[src/rtl/eblade_buf_pkg.sv]
// Shared types and default geometry for the line-based packet buffer.
package eblade_buf_pkg;

   localparam int unsigned LINE_PTR_W = 3;
   localparam int unsigned CHAR_PTR_W = 11;
   localparam int unsigned MIN_FRAME  = 60;
   localparam int unsigned MAX_FRAME  = 1522;
   localparam int unsigned STAT_W     = 16;

   typedef enum logic [1:0] {
      IDLE   = 2'd0,
      WRITE  = 2'd1,
      COMMIT = 2'd2,
      DROP   = 2'd3
   } wr_state_t;

   // Saturating increment used by the frame statistics counters.
   function automatic logic [STAT_W-1:0] sat_inc(input logic [STAT_W-1:0] val);
      return (val == {STAT_W{1'b1}}) ? val : val + STAT_W'(1);
   endfunction

endpackage

[src/rtl/wr_stats_counter.sv]
// 16-bit saturating event counter for write-side frame statistics.
module wr_stats_counter
   import eblade_buf_pkg::*;
(
   input  logic              clk,
   input  logic              rst,
   input  logic              inc,
   output logic [STAT_W-1:0] count
);

   logic [STAT_W-1:0] count_q, count_d;

   always_comb begin
      count_d = count_q;
      if (inc) begin
         count_d = sat_inc(count_q);
      end
   end

   always_ff @(posedge clk or posedge rst) begin
      if (rst) begin
         count_q <= '0;
      end else begin
         count_q <= count_d;
      end
   end

   assign count = count_q;

endmodule

[src/rtl/write_logic_fsm.sv]
// Write-side frame controller: streams RX bytes into the current buffer line and commits or rewinds it.
// Optional WRITE_LOGIC_STATS_EN adds saturating good/drop/error frame counters.
module write_logic_fsm #(
   parameter int unsigned LINE_PTR_W = eblade_buf_pkg::LINE_PTR_W,
   parameter int unsigned CHAR_PTR_W = eblade_buf_pkg::CHAR_PTR_W,
   parameter int unsigned MIN_FRAME  = eblade_buf_pkg::MIN_FRAME,
   parameter int unsigned MAX_FRAME  = eblade_buf_pkg::MAX_FRAME
) (
   input  logic                             clk,
   input  logic                             rst,
   input  logic                             rx_valid,
   output logic                             rx_ready,
   input  logic [7:0]                       rx_data,
   input  logic                             rx_sof,
   input  logic                             rx_eof,
   input  logic                             rx_err,
   input  logic [LINE_PTR_W+CHAR_PTR_W-1:0] wr_ptr,
   input  logic [LINE_PTR_W-1:0]            rd_line_ptr,
   output logic                             wr_en,
   output logic [7:0]                       wr_data,
   output logic                             wr_char_incr,
   output logic                             wr_newline,
   output logic                             wr_restart_line,
   output logic                             len_valid,
   output logic [CHAR_PTR_W-1:0]            len
`ifdef WRITE_LOGIC_STATS_EN
   ,
   output logic [eblade_buf_pkg::STAT_W-1:0] stat_good,
   output logic [eblade_buf_pkg::STAT_W-1:0] stat_drop,
   output logic [eblade_buf_pkg::STAT_W-1:0] stat_err
`endif
);

   import eblade_buf_pkg::*;

   localparam int unsigned PTR_W = LINE_PTR_W + CHAR_PTR_W;
   localparam logic [CHAR_PTR_W-1:0] MIN_LEN = CHAR_PTR_W'(MIN_FRAME);
   localparam logic [CHAR_PTR_W-1:0] MAX_LEN = CHAR_PTR_W'(MAX_FRAME);

   wr_state_t             state_q, state_d;
   logic                  rx_ready_q, rx_ready_d;
   logic                  wr_en_q, wr_en_d;
   logic [7:0]            wr_data_q, wr_data_d;
   logic                  char_incr_q, char_incr_d;
   logic                  newline_q, newline_d;
   logic                  restart_q, restart_d;
   logic                  len_valid_q, len_valid_d;
   logic [CHAR_PTR_W-1:0] len_q, len_d;
   logic [CHAR_PTR_W-1:0] cnt_q, cnt_d;
   logic                  err_q, err_d;

   logic                  inc_good, inc_drop, inc_err;
   logic                  accept;
   logic                  full;
   logic [LINE_PTR_W-1:0] wr_line, eff_line;
   logic [CHAR_PTR_W-1:0] wr_char, bytes_written;

   assign accept  = rx_valid && rx_ready_q;
   assign wr_line = wr_ptr[PTR_W-1:CHAR_PTR_W];
   assign wr_char = wr_ptr[CHAR_PTR_W-1:0];

   // The counters see our registered strobes one cycle late: fold in a pending newline / write.
   assign eff_line      = wr_line + LINE_PTR_W'(newline_q);
   assign full          = (eff_line + LINE_PTR_W'(1)) == rd_line_ptr;
   assign bytes_written = wr_char + CHAR_PTR_W'(wr_en_q);

   // Next-state and registered-output logic.
   always_comb begin
      state_d     = state_q;
      rx_ready_d  = 1'b1;
      wr_en_d     = 1'b0;
      wr_data_d   = wr_data_q;
      char_incr_d = 1'b0;
      newline_d   = 1'b0;
      restart_d   = 1'b0;
      len_valid_d = 1'b0;
      len_d       = len_q;
      cnt_d       = cnt_q;
      err_d       = err_q;
      inc_good    = 1'b0;
      inc_drop    = 1'b0;
      inc_err     = 1'b0;

      unique case (state_q)
         IDLE: begin
            if (accept && rx_sof) begin
               if (full) begin
                  inc_drop = 1'b1;
                  if (!rx_eof) begin
                     state_d = DROP;
                  end
               end else begin
                  wr_en_d     = 1'b1;
                  char_incr_d = 1'b1;
                  wr_data_d   = rx_data;
                  cnt_d       = CHAR_PTR_W'(1);
                  if (rx_eof) begin
                     state_d    = COMMIT;
                     rx_ready_d = 1'b0;
                     err_d      = rx_err;
                  end else begin
                     state_d = WRITE;
                  end
               end
            end
         end

         WRITE: begin
            if (accept) begin
               if (rx_sof || (cnt_q == MAX_LEN)) begin
                  // Missing eof or oversize: rewind and swallow the rest.
                  restart_d = 1'b1;
                  inc_err   = 1'b1;
                  state_d   = rx_eof ? IDLE : DROP;
               end else begin
                  wr_en_d     = 1'b1;
                  char_incr_d = 1'b1;
                  wr_data_d   = rx_data;
                  cnt_d       = cnt_q + CHAR_PTR_W'(1);
                  if (rx_eof) begin
                     state_d    = COMMIT;
                     rx_ready_d = 1'b0;
                     err_d      = rx_err;
                  end
               end
            end
         end

         COMMIT: begin
            state_d = IDLE;
            if (!err_q && (bytes_written >= MIN_LEN)) begin
               newline_d   = 1'b1;
               len_valid_d = 1'b1;
               len_d       = bytes_written;
               inc_good    = 1'b1;
            end else begin
               restart_d = 1'b1;
               inc_err   = 1'b1;
            end
         end

         DROP: begin
            if (accept && rx_eof) begin
               state_d = IDLE;
            end
         end

         default: begin
            state_d = IDLE;
         end
      endcase
   end

   always_ff @(posedge clk or posedge rst) begin
      if (rst) begin
         state_q     <= IDLE;
         rx_ready_q  <= 1'b0;
         wr_en_q     <= 1'b0;
         wr_data_q   <= '0;
         char_incr_q <= 1'b0;
         newline_q   <= 1'b0;
         restart_q   <= 1'b0;
         len_valid_q <= 1'b0;
         len_q       <= '0;
         cnt_q       <= '0;
         err_q       <= 1'b0;
      end else begin
         state_q     <= state_d;
         rx_ready_q  <= rx_ready_d;
         wr_en_q     <= wr_en_d;
         wr_data_q   <= wr_data_d;
         char_incr_q <= char_incr_d;
         newline_q   <= newline_d;
         restart_q   <= restart_d;
         len_valid_q <= len_valid_d;
         len_q       <= len_d;
         cnt_q       <= cnt_d;
         err_q       <= err_d;
      end
   end

   assign rx_ready        = rx_ready_q;
   assign wr_en           = wr_en_q;
   assign wr_data         = wr_data_q;
   assign wr_char_incr    = char_incr_q;
   assign wr_newline      = newline_q;
   assign wr_restart_line = restart_q;
   assign len_valid       = len_valid_q;
   assign len             = len_q;

`ifdef WRITE_LOGIC_STATS_EN
   wr_stats_counter u_stat_good (
      .clk   (clk),
      .rst   (rst),
      .inc   (inc_good),
      .count (stat_good)
   );

   wr_stats_counter u_stat_drop (
      .clk   (clk),
      .rst   (rst),
      .inc   (inc_drop),
      .count (stat_drop)
   );

   wr_stats_counter u_stat_err (
      .clk   (clk),
      .rst   (rst),
      .inc   (inc_err),
      .count (stat_err)
   );
`else
   logic unused_stats;
   assign unused_stats = ^{inc_good, inc_drop, inc_err};
`endif

endmodule

[config.mk]
export PLATFORM = ihp-sg13g2
export DESIGN_NAME = write_logic_fsm
export DESIGN_NICKNAME = d
export VERILOG_FILES = /design/src/rtl/eblade_buf_pkg.sv /design/src/rtl/wr_stats_counter.sv /design/src/rtl/write_logic_fsm.sv
export SDC_FILE = /design/constraint.sdc
export NUM_CORES = 1
export LEC_CHECK = 0
export ABC_AREA = 1
export BUFFER_PORTS_ARGS = -buffer_cell sg13g2_buf_2
export CORE_MARGIN = 20
export CORE_UTILIZATION = 59
export CTS_BUF_LIST = sg13g2_buf_2
export DETAILED_ROUTE_END_ITERATION = 16
export PLACE_DENSITY = 0.91
export SYNTH_ARGS = -nofsm -noshare
export SYNTH_HDL_FRONTEND = slang
export SYNTH_SLANG_ARGS = --single-unit
[constraint.sdc]
create_clock -name clk -period 2.02 [get_ports clk]
set_input_delay 0.202 -clock clk [delete_from_list [all_inputs] [get_ports clk]]
set_output_delay 0.202 -clock clk [all_outputs]
set_load 0.01 [all_outputs]
==> results of run 1 <==
area by class of cell:
cell class / count / area [µm²]
Sequential cell: 37 / 1813
Multi-Input combinational cell: 176 / 1669
Fill cell: 297 / 1651
Timing Repair Buffer: 68 / 593.3
Inverter: 30 / 163.3
Clock buffer: 9 / 81.65
Clock inverter: 3 / 16.33
per-stage QoR:
step	std cells	utilization (%)
2_1_floorplan	252	-
3_3_place_gp	311	70.79
3_5_place_dp	311	70.79
4_1_cts	323	72.42
5_1_grt	323	72.42
6_report	323	72.42
placed cells by master (no fill, tap or decap):
cell type   n
o21ai_1    21
buf_2      64
nor4_1      1
buf_1      13
nand2_1    57
xnor2_1    10
nand3b_1    2
nand2_2    11
xor2_1      3
nor3_2      1
nor3_1      1
nand4_1    13
mux2_1      8
nor2b_1     6
nand2b_1    4
nand3_1     8
and2_1      1
nor2_1     17
a21oi_1    10
inv_1      33
dfrbpq_1   37
nor2_2      2
worst paths after layout:
path	slack [ns]	start	to
max in group asynchronous	1.24	rst	len[4]$_DFFE_PP0P_
setup / recovery	0.26	wr_char_incr$_DFF_PP0_	len[4]$_DFFE_PP0P_
hold / removal	0.15	rx_err	err_q$_DFFE_PP0P_
hold reg to reg	0.29	len[3]$_DFFE_PP0P_	len[3]$_DFFE_PP0P_
setup reg to reg	0.26	wr_char_incr$_DFF_PP0_	len[4]$_DFFE_PP0P_
min in group asynchronous	0.27	rst	cnt_q[7]$_DFFE_PP0P_
cell families after synthesis:
logic type | after synthesis | share of synthesized area [%]
mux | 8 | 3.887
flops | 37 | 48.54
buf+inv | 39 | 6.754
simple gates | 124 | 28.23
xor+xnor | 13 | 5.053
compound gates | 31 | 7.532
where the power goes:
part	switching [W]	internal (W)
combinational	0.000399	0.000321
clock	0.000148	0.0000920
sequential	0.000107	0.00135
Yosys cell counts, drive strengths merged:
| library cell | number |
|---|---|
| nand4 | 13 |
| nor2b | 6 |
| and2 | 1 |
| nand2 | 68 |
| nand2b | 4 |
| nor2 | 19 |
| nor3 | 2 |
| nand3b | 2 |
| nor4 | 1 |
| nand3 | 8 |
| o21ai | 21 |
| dfrbpq | 37 |
| mux2 | 8 |
| xor2 | 3 |
| a21oi | 10 |
| buf | 9 |
| xnor2 | 10 |
| inv | 30 |
sequential cells by signal (all words and copies together), names as in the netlist:
name	cells
wr_data	8
len	11
wr_char_incr	1
state_q	2
cnt_q	11
wr_restart_line	1
err_q	1
len_valid	1
rx_ready	1
worst max-delay path, cell delays in order (launching register included):
cell and delay [ns]:
dfrbpq_1 0.25, nand2_2 0.09, nor3_2 0.19, nand3_1 0.19, nor2_2 0.09, nand2_1 0.07, nand2_1 0.04, nand2_1 0.08
nor2_2 0.08, nand2_2 0.08, nand3_1 0.15, buf_1 0.23, nand2_2 0.07, nand2_1 0.04
metal layers:
metal / up-vias / GRT usage [%] / routed length, µm
Metal2: 783 / 17.90 / 3704
Metal4: 2 / 0.2374 / 222
Metal1: 975 / - / -
Metal5: - / 0 / 2
Metal3: 44 / 10.32 / 2943
==> implementation parameters, run 1 <==
Parameter                              Value

Status
  Status    finished clean

Placed design
  Detailed-placement wirelength estimate    5.741 mm
  Routability-driven placement congestion ratio    0.5109
  PortBufs    55
  Worst-case setup slack after placement    0.2488 ns
  DP Area    4238 µm²

Logic synthesis
  Synthesized Nets    283
  Main area contributors after synthesis    dfrbpq_1 (49%), nand2_1 (11%), o21ai_1 (5.1%)
  Mean instance size in the synthesized netlist    14.82 µm²
  Area share of the largest cell type after synthesis    48.54%
  Count of different cell masters after synthesis    23
  Number of storage elements in the synthesis netlist    37
  Synthesized netlist cell count    252
  Share of synthesized area occupied by flip-flops and latches    48.54%
  Total standard cell area after synthesis    3734 µm²
  Synth warnings    1
  Cell taking the most area after synthesis    dfrbpq_1

Timing
  TNS Setup    0 ns
  Setup repair after global routing missed its margin    no
  Worst Hold Margin    0.1517 ns
  Worst setup margin    0.2607 ns
  Number of hold violations in the final report    0
  Maximum frequency from static timing analysis    568.4 MHz
  Tightest slew margin relative to the limit    88.78%
  Slew @ Worst Pin    0.2812 ns
  Worst clock skew    0.007320 ns
  Number of max-fanout violations in the final report    0
  Share of the clock period used by the worst path    87.10%
  Final Setup Violations    0
  Pins over their slew limit    0
  Final critical path time including I/O delays and setup    1.759 ns

CTS
  Source-to-sink clock delay at the later pin of the worst-skew pair    0.23 ns
  Clock tree root driver cell    buf_2
  Post-CTS Repair Setup Buffers    0
  Total number of H-tree levels    3
  CTS tree    built
  Clock input transition at the sequential cells of the worst setup and hold paths    0.05 ns
  Largest buffer count on any clock path    2
  Hold-fix buffers, CTS    0
  Number of gates given a new drive strength after cts    0
  Number of clock buffers inserted by TritonCTS    9
  Number of sinks on the clock net    37

Route
  Count of routing violations after the opening detailed-route iteration    67
  Detailed-routing iteration count for the pre-antenna-repair pass    4
  Antenna-violating nets left    0
  Count of vias placed by the detailed router    1804
  WL final    6.873 mm
  WL per Instance    21.28 µm
  Residual DRC    0
  Via-to-Cell Ratio    5.585

Worst hold path
  Number of stages on the worst hold path    3
  Hold Path Class    in2reg

Floorplan
  Die height    119.6 µm
  Die X    119.6 µm
  # IOs    56
  Tap cell count    0
  Die footprint    14290 µm²
  Initial standard-cell utilization of the core    62.36%
  Total core area    5988 µm²
  Row Count    20

Pwr
  Static Leak    123.4 nW
  Highest ir drop seen on vdd    3467 µV
  Sum of internal, switching and leakage power    0.002414 W
  Total power density per cell area    556.7 nW/µm²

Final layout
  Layout net count    353
  Antenna cell count    0
  Post-synthesis to final-layout area growth    16.13%
  Fraction of layout instances using a drive strength above 1    24.15%
  Final instance area    4336 µm²

Global routing
  Number of antenna violations at the first check in global routing    0
  Wire length of the first global-routing pass    10.90 mm
  Total grt overflow    0
  Overall routing resource usage    6.860%
  Maximum number of pins on one net before global-route repair    9
  Via count of the first global-routing pass    1813

Job
  Number of max-cap violations    0

Critical path
  Worst-path fanout max    7
  Startpoint kind of the worst setup timing path    flip-flop
  Crit path DAT    1.87 ns
  Worst setup path class    reg2reg
  Data required, critical path    2.13 ns
  Depth of the worst register-to-register path    13
  Capturing element type of the critical path    flip-flop
No activity file was read; power rests on OpenSTA's default activity.
==> run 2: changes to the inputs <==
- CORE_ASPECT_RATIO: unset -> 0.75
==> run 2 against run 1 <==
Utilization grew 1.3 points. Fmax barely moved. Global-route usage increased by 0.34 points. Largest cell class unchanged. First-iteration DRC count up 7.5%. Hold slack lost 0.020 ns. Die area up 0.46%. Combinational power up 2%. Critical path depth down 1. Via count increased by 0.39%. Worst setup slack lost 0.0012 ns. Critical path type unchanged.
==> implementation parameters, run 2 (synthesis gave the netlist of run 1 again) <==
Parameter                              Value

Critical path
  Delay of the slowest critical-path stage    0.26 ns
  Capture instance of the worst register-to-register path    len[5]$_DFFE_PP0P_
  Data required, critical path    2.15 ns
  Crit path DAT    1.89 ns
  Capturing element type of the critical path    flip-flop
  Startpoint of the worst register-to-register path    wr_char_incr$_DFF_PP0_
  Depth of the worst register-to-register path    12
  Dominant delay contributor by cell family on the critical path    simple AND/OR/NAND/NOR gates
  Worst setup slack for register-to-register paths    0.26 ns
  Startpoint kind of the worst setup timing path    flip-flop
  Worst setup path class    reg2reg
  Worst-path fanout max    8
  Slowest cell on the critical path    dfrbpq_1
  Number of buffer and inverter instances along the worst setup path    1
  Critical Path, Cell by Cell    nand2_2 -> nor3_2 -> nand3_1 -> nor2_2 -> nand3_1 -> nand2_1 -> nor2_2 -> nand2_2 -> nand3_1 -> buf_2 -> nand2_2 -> nand2_1

Worst hold path
  Number of stages on the worst hold path    3
  Worst Hold End    err_q$_DFFE_PP0P_
  Min-Delay Startpoint    rx_err
  Hold Path Class    in2reg

Timing
  Slew @ Worst Pin    0.2499 ns
  Worst Hold Margin    0.1316 ns
  Final critical path time including I/O delays and setup    1.761 ns
  Number of max-fanout violations in the final report    0
  TNS Setup    0 ns
  Number of hold violations in the final report    0
  Setup repair after global routing missed its margin    no
  Maximum frequency from static timing analysis    568.0 MHz
  Share of the clock period used by the worst path    87.16%
  Final Setup Violations    0
  Tightest slew margin relative to the limit    90.03%
  Worst clock skew    0.008600 ns
  Pins over their slew limit    0

CTS
  CTS tree    built
  Clock tree root driver cell    buf_2
  Largest buffer count on any clock path    2
  Hold-fix buffers, CTS    0
  Total number of H-tree levels    3
  Clock input transition at the sequential cells of the worst setup and hold paths    0.06 ns
  Source-to-sink clock delay at the later pin of the worst-skew pair    0.25 ns
  Number of clock buffers inserted by TritonCTS    9
  Number of sinks on the clock net    37

Global routing
  Wire length of the first global-routing pass    11.66 mm
  Overall routing resource usage    7.196%
  Number of antenna violations at the first check in global routing    0
  Total grt overflow    0
  Maximum number of pins on one net before global-route repair    9
  Via count of the first global-routing pass    1857

Route
  Count of routing violations after the opening detailed-route iteration    72
  Antenna-violating nets left    0
  Residual DRC    0
  Detailed-routing iteration count for the pre-antenna-repair pass    4
  WL final    7.226 mm
  Via-to-Cell Ratio    5.607
  Count of vias placed by the detailed router    1811
  WL per Instance    22.37 µm

Final layout
  Fraction of layout instances using a drive strength above 1    25.08%
  Final instance area    4342 µm²
  Most frequent cells in the layout    buf_2 (67), nand2_1 (57), dfrbpq_1 (37)
  Layout net count    353
  Post-synthesis to final-layout area growth    16.28%
  # fillers    272
  Antenna cell count    0
  Most common cell after layout, fill and taps aside    buf_2
  Non-filler cells, final    323

Placed design
  Detailed-placement wirelength estimate    5.887 mm
  Routability-driven placement congestion ratio    0.5079
  Placed instance count    311
  PortBufs    55
  DP Area    4242 µm²

Floorplan
  Initial standard-cell utilization of the core    63.38%
  Row Count    17
  Die footprint    14360 µm²
  Die X    131.9 µm
  Total core area    5891 µm²
  Die height    108.9 µm
  Tap cell count    0
  # IOs    56

Pwr
  Total power density per cell area    561.4 nW/µm²
  Sum of internal, switching and leakage power    0.002438 W
  Static Leak    121.2 nW
  Highest ir drop seen on vdd    5266 µV

Job
  Number of max-cap violations    0

Status
  Status    finished clean
run 2: changes by cell type in the layout (fill, tap and decap cells not counted):
cell / delta
buf_1: -3
buf_2: +3
run 2: final cells by class:
cell class	count	area (µm²)	area share, %
Timing Repair Buffer	68	598.8	13.79
Inverter	30	163.3	3.761
Clock inverter	3	16.33	0.3761
Multi-Input combinational cell	176	1669	38.45
Clock buffer	9	81.65	1.880
Sequential cell	37	1813	41.75
run 2: power breakdown:
part           total [W]  switching (W)  internal, W
combinational   0.000735       0.000411     0.000324
clock           0.000251       0.000159    0.0000920
sequential       0.00145       0.000105      0.00135
total            0.00244       0.000675      0.00176
run 2: worst reg2reg max path, delay by kind of cell (launching register included):
family | cells | stage delay (ns)
and+or+nand+nor | 11 | 1.17
buffers and inverters | 1 | 0.21
DFF | 1 | 0.26
run 2: stage by stage:
| stage | util (%) | setup WS (ns) |
|---|---|---|
| after CTS | 73.67 | 0.2071 |
| after floorplan | - | 0.6634 |
| after detailed placement | 72.00 | 0.2076 |
| after global routing | 73.70 | 0.06265 |
| after global placement | 72.00 | 0.3373 |
| final | 73.70 | 0.2594 |
run 2: repair_timing:
item	CTS	global route
gates resized for setup	0	1
setup endpoints to repair	0	7
setup buffers	0	0
endpoints found under the hold margin	0	0
run 2: worst max path at each step:
stage,slack (ns),cells after the start,startpoint,end
6_report,0.26,12,wr_char_incr$_DFF_PP0_,len[5]$_DFFE_PP0P_
5_1_grt,0.06,13,wr_char_incr$_DFF_PP0_,len[5]$_DFFE_PP0P_
4_1_cts,0.21,13,wr_char_incr$_DFF_PP0_,len[5]$_DFFE_PP0P_
3_5_place_dp,0.21,14,wr_ptr[0],len[5]$_DFFE_PP0P_
3_3_place_gp,0.34,14,wr_ptr[0],len[4]$_DFFE_PP0P_
2_1_floorplan,0.66,13,wr_char_incr$_DFF_PP0_,len[0]$_DFFE_PP0P_
run 2: routing by layer:
layer,wire length (µm),GRT usage [%]
Metal3,3007,11.14
Metal2,3962,18.56
Metal5,0,0
Metal4,256,0
==> run 3: changes to the inputs <==
- CORE_ASPECT_RATIO: 0.75 -> 1.4
==> run 3 against run 2 <==
Routed wire length is 2.8% lower. Highest routed layer unchanged. Utilization is 1.9 points lower. Clock skew hardly changed. Total power is 0.36% lower. First-iteration DRC count is 24% higher. Largest power group unchanged. Global-route usage hardly changed.
==> implementation parameters, run 3 (synthesis gave the netlist of run 1 again) <==
Parameter                              Value

Status
  Status    finished clean

Timing
  Number of max-fanout violations in the final report    0
  Share of the clock period used by the worst path    84.75%
  Setup repair after global routing missed its margin    no
  Slew @ Worst Pin    0.2160 ns
  Pins over their slew limit    0
  Final critical path time including I/O delays and setup    1.712 ns
  Number of hold violations in the final report    0
  Worst clock skew    0.008845 ns
  TNS Setup    0 ns
  Final Setup Violations    0
  Maximum frequency from static timing analysis    584.1 MHz
  Tightest slew margin relative to the limit    91.39%
  Worst Hold Margin    0.1373 ns

CTS
  Number of sinks on the clock net    37
  Clock input transition at the sequential cells of the worst setup and hold paths    0.06 ns
  Total number of H-tree levels    3
  Number of clock buffers inserted by TritonCTS    9
  Post-CTS Repair Setup Buffers    0
  Hold-fix buffers, CTS    0
  Source-to-sink clock delay at the later pin of the worst-skew pair    0.24 ns
  Clock tree root driver cell    buf_2
  Number of gates given a new drive strength after cts    0
  CTS tree    built
  Largest buffer count on any clock path    2

Route
  Count of vias placed by the detailed router    1820
  Residual DRC    0
  Via-to-Cell Ratio    5.617
  Count of routing violations after the opening detailed-route iteration    89
  WL final    7.024 mm
  Detailed-routing iteration count for the pre-antenna-repair pass    4
  WL per Instance    21.68 µm
  Antenna-violating nets left    0

Pwr
  Highest ir drop seen on vdd    4417 µV
  Comb pwr share    30.0%
  Proportion of power drawn by the clock network    10.3%
  Static Leak    129.1 nW
  Design internal power    0.001760 W
  Switching power    0.0006686 W
  Total power density per cell area    558.9 nW/µm²
  Sum of internal, switching and leakage power    0.002429 W
  Switching share of power    27.53%
  Power share of the sequential group    59.7%

Critical path
  Worst-path fanout max    8
  Depth of the worst register-to-register path    13
  Startpoint of the worst register-to-register path    wr_char_incr$_DFF_PP0_
  Data required, critical path    2.14 ns
  Dominant delay contributor by cell family on the critical path    simple AND/OR/NAND/NOR gates
  Critical Path, Cell by Cell    nand2_2 -> nor3_2 -> nand3_1 -> nor2_2 -> nand2_1 -> nand2_1 -> nand2_1 -> nor2_2 -> nand2_2 -> nand3_1 -> buf_2 -> nand2_2 -> nand2_1
  Capturing element type of the critical path    flip-flop
  Number of buffer and inverter instances along the worst setup path    1
  Path length in cells of the critical path    13
  Startpoint kind of the worst setup timing path    flip-flop
  Delay of the slowest critical-path stage    0.25 ns
  CP Launch Point    wr_char_incr$_DFF_PP0_
  Slowest cell on the critical path    dfrbpq_1
  Worst setup path class    reg2reg
  Crit path DAT    1.83 ns
  Worst setup slack for register-to-register paths    0.31 ns
  Termination of the worst setup path    len[1]$_DFFE_PP0P_
  Capture instance of the worst register-to-register path    len[1]$_DFFE_PP0P_
  Most frequent cell on the critical path    nand2_1

Global routing
  Maximum number of pins on one net before global-route repair    9
  Wire length of the first global-routing pass    11.12 mm
  Overall routing resource usage    7.152%
  Total grt overflow    0
  Via count of the first global-routing pass    1726
  Number of antenna violations at the first check in global routing    0

Floorplan
  # IOs    56
  Die footprint    14380 µm²
  Total core area    6053 µm²
  Row Count    24
  Tap cell count    0
  Initial standard-cell utilization of the core    61.69%
  Die X    107.2 µm
  Die height    134.1 µm

Placed design
  Routability-driven placement congestion ratio    0.4882
  DP Area    4246 µm²
  Detailed-placement wirelength estimate    5.845 mm
  Placed instance count    312
  PortBufs    55

Final layout
  Most common cell after layout, fill and taps aside    buf_2
  Post-synthesis to final-layout area growth    16.38%
  Fraction of layout instances using a drive strength above 1    24.38%
  Layout net count    354
  Non-filler cells, final    324
  Final instance area    4345 µm²
  # fillers    291
  Antenna cell count    0
  Multi-input gate area in the final layout    1669 µm²
  Most frequent cells in the layout    buf_2 (65), nand2_1 (57), dfrbpq_1 (37)
  Area taken by flip-flops and latches    1813 µm²

Job
  Number of max-cap violations    0

Worst hold path
  Number of stages on the worst hold path    3
  Hold Path Class    in2reg
## run 3: cell types whose count changed in the layout (fill, tap and decap cells not counted)
cell   previous run  this run
buf_1            10        13
buf_2            67        65
## run 3: worst min-delay path, stage by stage
cell and delay [ns]:
buf_2 0.06, nor2_1 0.06, a21oi_1 0.03
## run 3: metrics by stage
| step | util, % | setup WS [ns] |
|---|---|---|
| 5_1_grt | 71.79 | 0.08758 |
| 6_report | 71.79 | 0.3080 |
| 4_1_cts | 71.76 | 0.2201 |
| 2_1_floorplan | - | 0.6634 |
| 3_3_place_gp | 70.14 | 0.3594 |
| 3_5_place_dp | 70.14 | 0.2189 |
## run 3: metal layers
metal	vias up	share of wire (%)	wire (µm)	global-route usage, %
Metal1	984	-	-	-
Metal2	775	60	4218	20.64
Metal3	61	35	2479	9.278
Metal4	0	4.6	326	0
Metal5	-	0	0	0
## run 3: layout make-up
type / instances / share of cell area [%]
flip-flops and latches: 37 / 41.71
multi-input cells: 176 / 38.41
repair buffers: 69 / 13.86
inverters: 30 / 3.758
clock buffers: 9 / 1.879
clock inverters: 3 / 0.3758
## run 3: how the worst min path moves through the flow
stage                         start                     end  slack, ns
6_report                     rx_err       err_q$_DFFE_PP0P_       0.14
5_1_grt                  rx_data[5]  wr_data[5]$_DFFE_PP0P_       0.12
4_1_cts                      rx_err       err_q$_DFFE_PP0P_       0.13
3_5_place_dp     len[9]$_DFFE_PP0P_      len[9]$_DFFE_PP0P_       0.28
3_3_place_gp     len[6]$_DFFE_PP0P_      len[6]$_DFFE_PP0P_       0.28
2_1_floorplan  cnt_q[8]$_DFFE_PP0P_    cnt_q[8]$_DFFE_PP0P_       0.27
## run 3: power groups by stage
stage                     logic (W)  clock network (W)  registers, W
after global placement     0.000696                  0       0.00146
after CTS                  0.000732           0.000255       0.00145
after detailed placement   0.000729                  0       0.00147
final                      0.000728           0.000251       0.00145
after floorplan            0.000418                  0       0.00149
after global routing       0.000804           0.000285       0.00147
